==> src/rtl/io_wait_state_generator.sv <==
`timescale 1ns / 1ps
// ============================================================================
// io_wait_state_generator
// ----------------------------------------------------------------------------
// Purpose:
//   Stretches selected 8088 bus cycles for slow expansion I/O and memory.
//   A bus cycle is followed from ALE through the RD_N/WR_N strobe. When the
//   cycle was selected at ALE time, EXT_READY is pulled low for a fixed
//   number of CPU-clock rising edges and then released. EXT_READY feeds the
//   CPU ready synchronizer, which runs in this same system clock domain.
//
// Parameters:
//   IO_WAIT     - wait states inserted into selected I/O cycles (IO_OR_M=1)
//   MEM_WAIT    - wait states inserted into selected memory cycles
//   COUNT_WIDTH - wait counter width; both wait counts must fit in it
//
// Ports:
//   clock             in   system clock
//   reset             in   asynchronous, active-high reset
//   cpu_clock_posedge in   one-clock enable at each CPU clock rising edge
//   cpu_clock_negedge in   one-clock enable at each CPU clock falling edge
//                          (not needed here; kept for interface symmetry
//                          with the ready synchronizer)
//   ALE               in   address latch enable, active high
//   IO_OR_M           in   cycle type qualified at ALE (1=I/O, 0=memory)
//   SELECT            in   decoded slow-device select, qualified at ALE
//   RD_N              in   read strobe, active low
//   WR_N              in   write strobe, active low
//   INTA_N            in   interrupt acknowledge, active low
//   ENABLE            in   0 disables all wait insertion
//   EXT_READY         out  1 = no wait requested, 0 = hold the CPU (registered)
//   BUSY              out  1 while the cycle tracker is not idle
// ============================================================================
module io_wait_state_generator #(
    parameter int IO_WAIT     = 4,
    parameter int MEM_WAIT    = 1,
    parameter int COUNT_WIDTH = 4
) (
    input  logic clock,
    input  logic reset,
    input  logic cpu_clock_posedge,
    input  logic cpu_clock_negedge,
    input  logic ALE,
    input  logic IO_OR_M,
    input  logic SELECT,
    input  logic RD_N,
    input  logic WR_N,
    input  logic INTA_N,
    input  logic ENABLE,
    output logic EXT_READY,
    output logic BUSY
);

    // ------------------------------------------------------------------
    // State encoding
    // ------------------------------------------------------------------
    localparam logic [1:0] S_IDLE  = 2'd0;
    localparam logic [1:0] S_ARMED = 2'd1;
    localparam logic [1:0] S_WAIT  = 2'd2;
    localparam logic [1:0] S_DONE  = 2'd3;

    localparam logic [COUNT_WIDTH-1:0] C_IO_WAIT  = COUNT_WIDTH'(IO_WAIT);
    localparam logic [COUNT_WIDTH-1:0] C_MEM_WAIT = COUNT_WIDTH'(MEM_WAIT);
    localparam logic [COUNT_WIDTH-1:0] C_ZERO     = '0;
    localparam logic [COUNT_WIDTH-1:0] C_ONE      = COUNT_WIDTH'(1);

    // ------------------------------------------------------------------
    // Registers and their next-state values
    // ------------------------------------------------------------------
    logic [1:0]             r_state;
    logic [1:0]             w_state_next;
    logic [COUNT_WIDTH-1:0] r_count;
    logic [COUNT_WIDTH-1:0] w_count_next;
    logic                   r_type;
    logic                   w_type_next;
    logic                   r_sel;
    logic                   w_sel_next;
    logic                   r_ready;
    logic                   w_ready_next;

    // ------------------------------------------------------------------
    // Combinational helpers
    // ------------------------------------------------------------------
    logic                   w_strobe;
    logic                   w_sel_at_ale;
    logic [COUNT_WIDTH-1:0] w_load_val;
    logic                   w_unused_ok;

    assign w_strobe = ~RD_N | ~WR_N;

    // INTA cycles and a disabled block never qualify for waits; INTA ready
    // handling belongs to the ready synchronizer.
    assign w_sel_at_ale = SELECT & ENABLE & INTA_N;

    assign w_load_val = r_type ? C_IO_WAIT : C_MEM_WAIT;

    // The falling-edge enable has no role in this FSM.
    assign w_unused_ok = cpu_clock_negedge;

    // ------------------------------------------------------------------
    // Next-state logic
    // ------------------------------------------------------------------
    always_comb begin
        w_state_next = r_state;
        w_count_next = r_count;
        w_type_next  = r_type;
        w_sel_next   = r_sel;
        w_ready_next = r_ready;

        case (r_state)
            S_IDLE: begin
                w_ready_next = 1'b1;
                // ALE takes precedence over a simultaneous strobe; the
                // strobe is honoured from ARMED once ALE has dropped.
                if (ALE) begin
                    w_type_next  = IO_OR_M;
                    w_sel_next   = w_sel_at_ale;
                    w_state_next = S_ARMED;
                end
            end

            S_ARMED: begin
                if (ALE) begin
                    // Keep re-qualifying until ALE falls: the last value
                    // seen with ALE high describes the cycle.
                    w_type_next = IO_OR_M;
                    w_sel_next  = w_sel_at_ale;
                end else if (w_strobe) begin
                    if (!r_sel) begin
                        w_ready_next = 1'b1;
                        w_state_next = S_DONE;
                    end else if (w_load_val == C_ZERO) begin
                        w_count_next = C_ZERO;
                        w_ready_next = 1'b1;
                        w_state_next = S_DONE;
                    end else begin
                        // Ready drops on the same clock the strobe is seen.
                        w_count_next = w_load_val;
                        w_ready_next = 1'b0;
                        w_state_next = S_WAIT;
                    end
                end
            end

            S_WAIT: begin
                // ALE is deliberately ignored here.
                if (!w_strobe) begin
                    // Strobe vanished mid-wait: abandon the cycle.
                    w_count_next = C_ZERO;
                    w_ready_next = 1'b1;
                    w_state_next = S_IDLE;
                end else if (cpu_clock_posedge && (r_count != C_ZERO)) begin
                    w_count_next = r_count - C_ONE;
                    if (r_count == C_ONE) begin
                        w_ready_next = 1'b1;
                        w_state_next = S_DONE;
                    end
                end
            end

            S_DONE: begin
                w_ready_next = 1'b1;
                if (!w_strobe) begin
                    if (ALE) begin
                        // Back-to-back cycle: qualify the new one directly.
                        w_type_next  = IO_OR_M;
                        w_sel_next   = w_sel_at_ale;
                        w_state_next = S_ARMED;
                    end else begin
                        w_state_next = S_IDLE;
                    end
                end
            end

            default: begin
                w_count_next = C_ZERO;
                w_ready_next = 1'b1;
                w_state_next = S_IDLE;
            end
        endcase
    end

    // ------------------------------------------------------------------
    // State registers
    // ------------------------------------------------------------------
    always_ff @(posedge clock or posedge reset) begin
        if (reset) begin
            r_state <= S_IDLE;
            r_count <= C_ZERO;
            r_type  <= 1'b0;
            r_sel   <= 1'b0;
            r_ready <= 1'b1;
        end else begin
            r_state <= w_state_next;
            r_count <= w_count_next;
            r_type  <= w_type_next;
            r_sel   <= w_sel_next;
            r_ready <= w_ready_next;
        end
    end

    // ------------------------------------------------------------------
    // Outputs: both come straight from registers.
    // ------------------------------------------------------------------
    assign EXT_READY = r_ready;
    assign BUSY      = (r_state != S_IDLE);

endmodule

==> config.mk <==
export PLATFORM = ihp-sg13g2
export DESIGN_NAME = io_wait_state_generator
export DESIGN_NICKNAME = d
export VERILOG_FILES = /design/src/rtl/io_wait_state_generator.sv
export SDC_FILE = /design/constraint.sdc
export NUM_CORES = 1
export LEC_CHECK = 0
export BUFFER_PORTS_ARGS = -buffer_cell sg13g2_buf_2
export CORE_AREA = 25 25 88 91
export DETAILED_ROUTE_END_ITERATION = 8
export DIE_AREA = 0 0 113 116
export GPL_TIMING_DRIVEN = 0
export HOLD_SLACK_MARGIN = 0.12
export SLEW_MARGIN = 25
export SYNTH_ARGS = -nofsm -noshare
export SYNTH_HDL_FRONTEND = slang
export SYNTH_SLANG_ARGS = --single-unit
==> constraint.sdc <==
create_clock -name clock -period 1.59 [get_ports clock]
set_input_delay 0.159 -clock clock [delete_from_list [all_inputs] [get_ports clock]]
set_output_delay 0.159 -clock clock [all_outputs]
set_load 0.02 [all_outputs]
==> results of run 1 <==
==> layer usage <==
| layer | track usage [%] | up-vias | routed length, µm |
|---|---|---|---|
| Metal2 | 4.114 | 221 | 795 |
| Metal4 | 0 | 0 | 12 |
| Metal5 | 0 | - | 0 |
| Metal1 | - | 256 | - |
| Metal3 | 4.255 | 5 | 985 |
==> worst max path at each step <==
stage | from | to | slack [ns]
2_1_floorplan | r_state[0] | r_count[2] | 0.70
3_3_place_gp | WR_N | r_sel | 0.59
3_5_place_dp | r_state[0] | r_count[2] | 0.40
4_1_cts | r_state[0] | r_count[1] | 0.38
5_1_grt | r_state[0] | r_count[2] | 0.28
6_report | r_state[0] | r_count[1] | 0.38
==> kinds of logic (layout without fill, tap and decap cells) <==
group	count (synthesis)	count (layout)
simple gates	25	25
compound gates	19	19
flops	9	9
buf+inv	10	27
==> metrics by stage <==
step	power [mW]	cells	worst slack, ns
after floorplan	0.4936	63	0.7019
after global placement	0.5282	74	0.5923
after detailed placement	0.5345	76	0.4016
after CTS	0.6217	80	0.3828
after global routing	0.6585	80	0.2800
final	0.6191	80	0.3805
==> report_power, final <==
group          internal (mW)  switching (mW)
sequential             0.367          0.0271
clock                 0.0393          0.0486
combinational         0.0609          0.0761
==> layout make-up <==
type	count	area share (%)
inverters	7	3.535
repair buffers	13	10.61
flip-flops and latches	9	40.91
clock buffers	3	2.525
plain buffers	3	3.872
multi-input cells	44	38.05
clock inverters	1	0.5051
==> sequential cells by signal, summed over array words and instances, names as in the netlist <==
name and cells:
r_count 4, EXT_READY 1, r_type 1, r_sel 1, r_state 2
==> cells in the final DEF (no fill, tap or decap) <==
| master | count |
|---|---|
| buf_2 | 16 |
| dfrbpq_1 | 9 |
| o21ai_1 | 9 |
| inv_1 | 8 |
| a21oi_1 | 7 |
| nor2_1 | 6 |
| nand2_1 | 5 |
| nor3_1 | 4 |
| nand2b_1 | 2 |
| a221oi_1 | 2 |
| buf_1 | 2 |
| or4_1 | 1 |
| buf_8 | 1 |
| nor2_2 | 1 |
| nor3_2 | 1 |
| and2_1 | 1 |
| a22oi_1 | 1 |
| nor2b_1 | 1 |
| nor4_1 | 1 |
| or2_1 | 1 |
| nand4_1 | 1 |
==> critical path, cell delays in order, from the launching register on <==
cell	delay, ns
dfrbpq_1	0.23
nand2b_1	0.11
buf_8	0.08
buf_1	0.15
nor2_2	0.06
a221oi_1	0.17
buf_2	0.15
o21ai_1	0.08
o21ai_1	0.05
==> impl_metrics.yaml, run 1 <==
outcome:
  outcome: "finished clean"
synthesis:
  synth_compound_area_share_pct: 19.88
  synth_xor_area_share_pct: 0
  synth_seq_cells: 9
  yosys_warnings: 1
  yosysTopAreaCellShare_pct: 47.37
  postSynthAreaPerCell_um2: 14.77
  yosys.area_share.simple_pct: 24.17
  yosys-top-cells-count: "dfrbpq_1, o21ai_1, a21oi_1, inv_1, nor2_1"
  ys_top_cells_by_area: "dfrbpq_1, o21ai_1, a21oi_1, nor2_1, inv_1"
  synth_ff_type: "dfrbpq_1"
  synth_comb_area_leader: "simple AND/OR/NAND/NOR gates"
  yosysSeqAreaShare_pct: 47.37
  synth_cell_type_count: 20
  netlist_instances: 63
  synth_nets: 74
  synthMuxAreaShare_pct: 0
  synth_area_leader_cell: "dfrbpq_1"
  synth_area_um2: 930.8
sta:
  skew_ns: 0.0007124
  drv_fanout: 0
  maxSlewHeadroom_pct: 90.92
  grt_setup_unrepaired: "false"
  worst_slew_pin_slew_ns: 0.2277
  tns_ns: 0
  hold_viol_final: 0
  period_minus_slack_ns: 1.210
  post-route-period-util_pct: 76.07
  hold_ws_ns: 0.1578
  fmax_ghz: 0.8268
  setup_viol_count_final: 0
  slew_violations: 0
global_route:
  grt_overflow: 0
  grt_pass1_vias: 508
  grt_pass1_wl_mm: 2.930
  grt_max_degree: 9
  antenna_found_initial: 0
  track_usage_pct: 2.106
final_layout:
  utilization_pct: 26.88
  multi_input_area_um2: 410.1
  fin_area_um2: 1078
  syn_to_final_growth_pct: 15.79
  layout-drive-gt1-share_pct: 23.75
  fin_nets: 92
  antenna_cells: 0
  regArea_um2: 440.9
  final.fill_count: 286
floorplanning:
  ios: 13
  n_tap_cell: 0
  fp.dieW_um: 113
  fp.coreArea_um2: 4010
  rows: 17
  start_util_pct: 23.21
  die_h_um: 116
  die_area_um2: 13110
clock_network:
  cts.repair.resized: 0
  cts_setup_buffers: 0
  max-clock-path-buffers: 2
  ctsRootBufferMaster: "buf_2"
  cts_tree: "built"
  cts_max_level: 1
  clkSinkCount: 9
  path_clk_slew_ns: 0.05
  numCtsBuffers: 3
  clk_latency_ns: 0.16
  ctsHoldBuffers: 0
place:
  placement.io_buffers: 11
  dp_hpwl_mm: 1.476
  postPlaceCellArea_um2: 1045
  routabilityCongestion: 0.5063
critical_path:
  cp-end-kind: "flop"
  r2r_slack_ns: 0.38
  rr_endpoint: "r_count[1]"
  cp.required_ns: 1.62
  worst_r2r_startpoint: "r_state[0]"
  cp_max_fo: 8
  startpoint_type: "flop"
  arrival_ns: 1.24
  r2r_cells: 8
  critical_path_class: "flop to flop"
route:
  postRouteAntennaNets: 0
  drt_iter0_markers: 36
  finalWirelength_mm: 1.793
  drc_errors: 0
  vias_per_cell: 6.025
  wire_per_inst_um: 22.41
  via_count: 482
  drtPass1Iterations: 4
run:
  maxCapViolations: 0
power_and_ir_drop:
  p_per_area_nw_per_um2: 574.5
  p_leak_nw: 185.6
  vdd_drop_max_uv: 6416
worst_hold_path:
  min_path_cells: 3
  whs_endpoint: "r_type"
  holdCritPathClass: "input port to flop"
  hp-start: "IO_OR_M"
(Power assumes the default switching activity.)
==> run 2, diff against run 1 <==
--- a/config.mk
+++ b/config.mk
@@ -5,10 +5,11 @@
 export SDC_FILE = /design/constraint.sdc
 export NUM_CORES = 1
 export LEC_CHECK = 0
+export ABC_AREA = 1
 export BUFFER_PORTS_ARGS = -buffer_cell sg13g2_buf_2
-export CORE_AREA = 25 25 88 91
+export CORE_MARGIN = 25
+export CORE_UTILIZATION = 25
 export DETAILED_ROUTE_END_ITERATION = 8
-export DIE_AREA = 0 0 113 116
 export GPL_TIMING_DRIVEN = 0
 export HOLD_SLACK_MARGIN = 0.12
 export SLEW_MARGIN = 25
==> constraint.sdc (replaced) <==
create_clock -name clock -period 1.08 [get_ports clock]
set_input_delay 0.108 -clock clock [delete_from_list [all_inputs] [get_ports clock]]
set_output_delay 0.108 -clock clock [all_outputs]
set_load 0.02 [all_outputs]
==> run 2 against run 1 <==
  * Register-to-register slack got worse by 0.27 ns
  * Cell count rose by 16%
  * Sequential share of layout area fell by 3.2 points
  * Global-route usage rose by 0.20 points
  * Count of clock-buffer cells in the layout did not move
  * Hold slack got worse by 0.034 ns
  * Clock skew rose by 0.0049 ns
==> impl_metrics.yaml, run 2 <==
outcome:
  outcome: "finished clean"
sta:
  hold_viol_final: 0
  period_minus_slack_ns: 0.9685
  worst_slew_pin_slew_ns: 0.2266
  setup_viol_count_final: 0
  drv_fanout: 0
  skew_ns: 0.005586
  grt_setup_unrepaired: "false"
  tns_ns: 0
  fmax_ghz: 1.033
  slew_violations: 0
  post-route-period-util_pct: 89.68
  hold_ws_ns: 0.1242
  maxSlewHeadroom_pct: 90.96
global_route:
  grt_overflow: 0
  grt_pass1_wl_mm: 3.153
  antenna_found_initial: 0
  grt_pass1_vias: 543
  grt_max_degree: 9
  track_usage_pct: 2.307
final_layout:
  mostFrequentLayoutCells: "nand2_1, buf_2, dfrbpq_1, nor2_1, o21ai_1"
  syn_to_final_growth_pct: 17.64
  fin_nets: 105
  top_register: "r_count"
  final.fill_count: 260
  antenna_cells: 0
  layout-drive-gt1-share_pct: 23.66
  reg_top3: "r_count x4, r_state x2"
  layout_commonest_cell: "nand2_1"
  utilization_pct: 31.11
  largest_register_ffs: 4
  fin_area_um2: 1174
critical_path:
  cp_max_fo: 8
  startpoint_type: "flop"
  cp_common_cell: "nand2_2"
  cp-end-kind: "flop"
  critical_path_class: "flop to flop"
  cp.required_ns: 1.11
  slowest_stage: "dfrbpq_1"
  path_buf_inv: 0
  cpPeakStageDelay_ns: 0.24
  crit_family: "simple AND/OR/NAND/NOR gates"
  cp_cell_sequence: "nand2_2 -> nor2_2 -> a21oi_2 -> nand2_2 -> nand2_1 -> o21ai_1"
  arrival_ns: 1.00
floorplanning:
  die_h_um: 113.2
  die_area_um2: 12810
  start_util_pct: 26.44
  ios: 13
  n_tap_cell: 0
  rows: 16
  fp.coreArea_um2: 3774
  fp.dieW_um: 113.2
power_and_ir_drop:
  p_per_area_nw_per_um2: 1220
  p_leak_nw: 166.5
  vdd_drop_max_uv: 6960
route:
  via_count: 514
  drt_iter0_markers: 39
  wire_per_inst_um: 20.02
  postRouteAntennaNets: 0
  drtPass1Iterations: 4
  finalWirelength_mm: 1.862
  vias_per_cell: 5.527
  drc_errors: 0
synthesis:
  yosys_warnings: 1
  netlist_instances: 75
  postSynthAreaPerCell_um2: 13.31
  synth_ff_type: "dfrbpq_1"
  synth_area_leader_cell: "dfrbpq_1"
  yosysTopAreaCellShare_pct: 44.19
  yosysMostFrequentCell: "nand2_1"
  yosys-top-cells-count: "nand2_1, dfrbpq_1, nor2_1, o21ai_1, inv_1"
  synth_cell_type_count: 20
  synth_nets: 86
  synth_area_um2: 997.9
  yosysSeqAreaShare_pct: 44.19
  synth_seq_cells: 9
  ys_top_cells_by_area: "dfrbpq_1, nand2_1, o21ai_1, nor2_1, nand3_1"
clock_network:
  cts_tree: "built"
  ctsRootBufferMaster: "buf_2"
  clkSinkCount: 9
  path_clk_slew_ns: 0.06
  cts_max_level: 1
  max-clock-path-buffers: 2
  clk_latency_ns: 0.16
  numCtsBuffers: 3
place:
  routabilityCongestion: 0.4657
  dp_hpwl_mm: 1.486
  placement.io_buffers: 11
  postPlaceCellArea_um2: 1105
run:
  maxCapViolations: 0
worst_hold_path:
  holdCritPathClass: "input port to flop"
==> run 2: changes by cell type after synthesis, sizes merged, moves of 2 or more <==
cell,previous run,this run
a21oi,7,4
a221oi,2,0
buf,3,0
nand2,5,23
nand3,0,5
nor3,5,1
o21ai,9,7
==> run 2: what timing repair did <==
action,4_1_cts,5_1_grt
setup buffers,0,0
hold buffers,2,0
hold endpoints to repair,2,0
setup endpoints to repair,0,4
gates resized for setup,0,2
==> run 2: cell type report <==
| class | instances | area (µm²) | area share (%) |
|---|---|---|---|
| clock buffer | 3 | 27.22 | 2.318 |
| clock inverter | 1 | 5.443 | 0.4637 |
| inverter | 8 | 52.62 | 4.482 |
| multi-input combinational | 58 | 506.2 | 43.12 |
| sequential | 9 | 442.7 | 37.71 |
| timing repair buffer | 14 | 139.7 | 11.90 |
==> run 2: logic make-up after synthesis <==
kind of cell	share of synthesized area (%)
buf+inv	5.091
flops	44.19
simple gates	35.28
compound gates	13.99
xor+xnor	1.455
==> run 2: layer usage <==
metal	GRT usage, %	part of all wire (%)	wire (µm)	up-vias
Metal5	0	0	0	-
Metal4	0	0.97	18	0
Metal3	3.036	38	705	8
Metal2	6.644	61	1138	216
Metal1	-	-	-	290
==> run 2: path summary, 6_finish.rpt <==
kind | endpoint | slack, ns | cells after the start | from
min | r_sel | 0.12 | 3 | ENABLE
max | r_count[1] | 0.11 | 6 | r_state[1]
max reg2reg | r_count[1] | 0.11 | 6 | r_state[1]
min in group asynchronous | r_state[0] | 0.17 | 2 | reset
min reg2reg | EXT_READY | 0.30 | 2 | EXT_READY
max in group asynchronous | r_count[0] | 0.61 | 3 | reset
==> run 2: worst min-delay path: stages <==
cell and delay [ns]:
buf_2 0.06, nand3_1 0.04, o21ai_1 0.05
==> run 2: power breakdown <==
group          total, mW  switching [mW]  internal (mW)
Clock              0.134          0.0758         0.0581
Sequential         0.740          0.0849          0.655
Combinational      0.558           0.338          0.220
Total               1.43           0.499          0.933
==> run 2: stage by stage <==
step | setup slack, ns | cells | power [mW]
2_1_floorplan | 0.2549 | 75 | 1.158
3_3_place_gp | 0.1339 | 86 | 1.271
3_5_place_dp | 0.1078 | 87 | 1.288
4_1_cts | 0.07564 | 93 | 1.432
5_1_grt | 0.02565 | 93 | 1.542
6_report | 0.1115 | 93 | 1.432
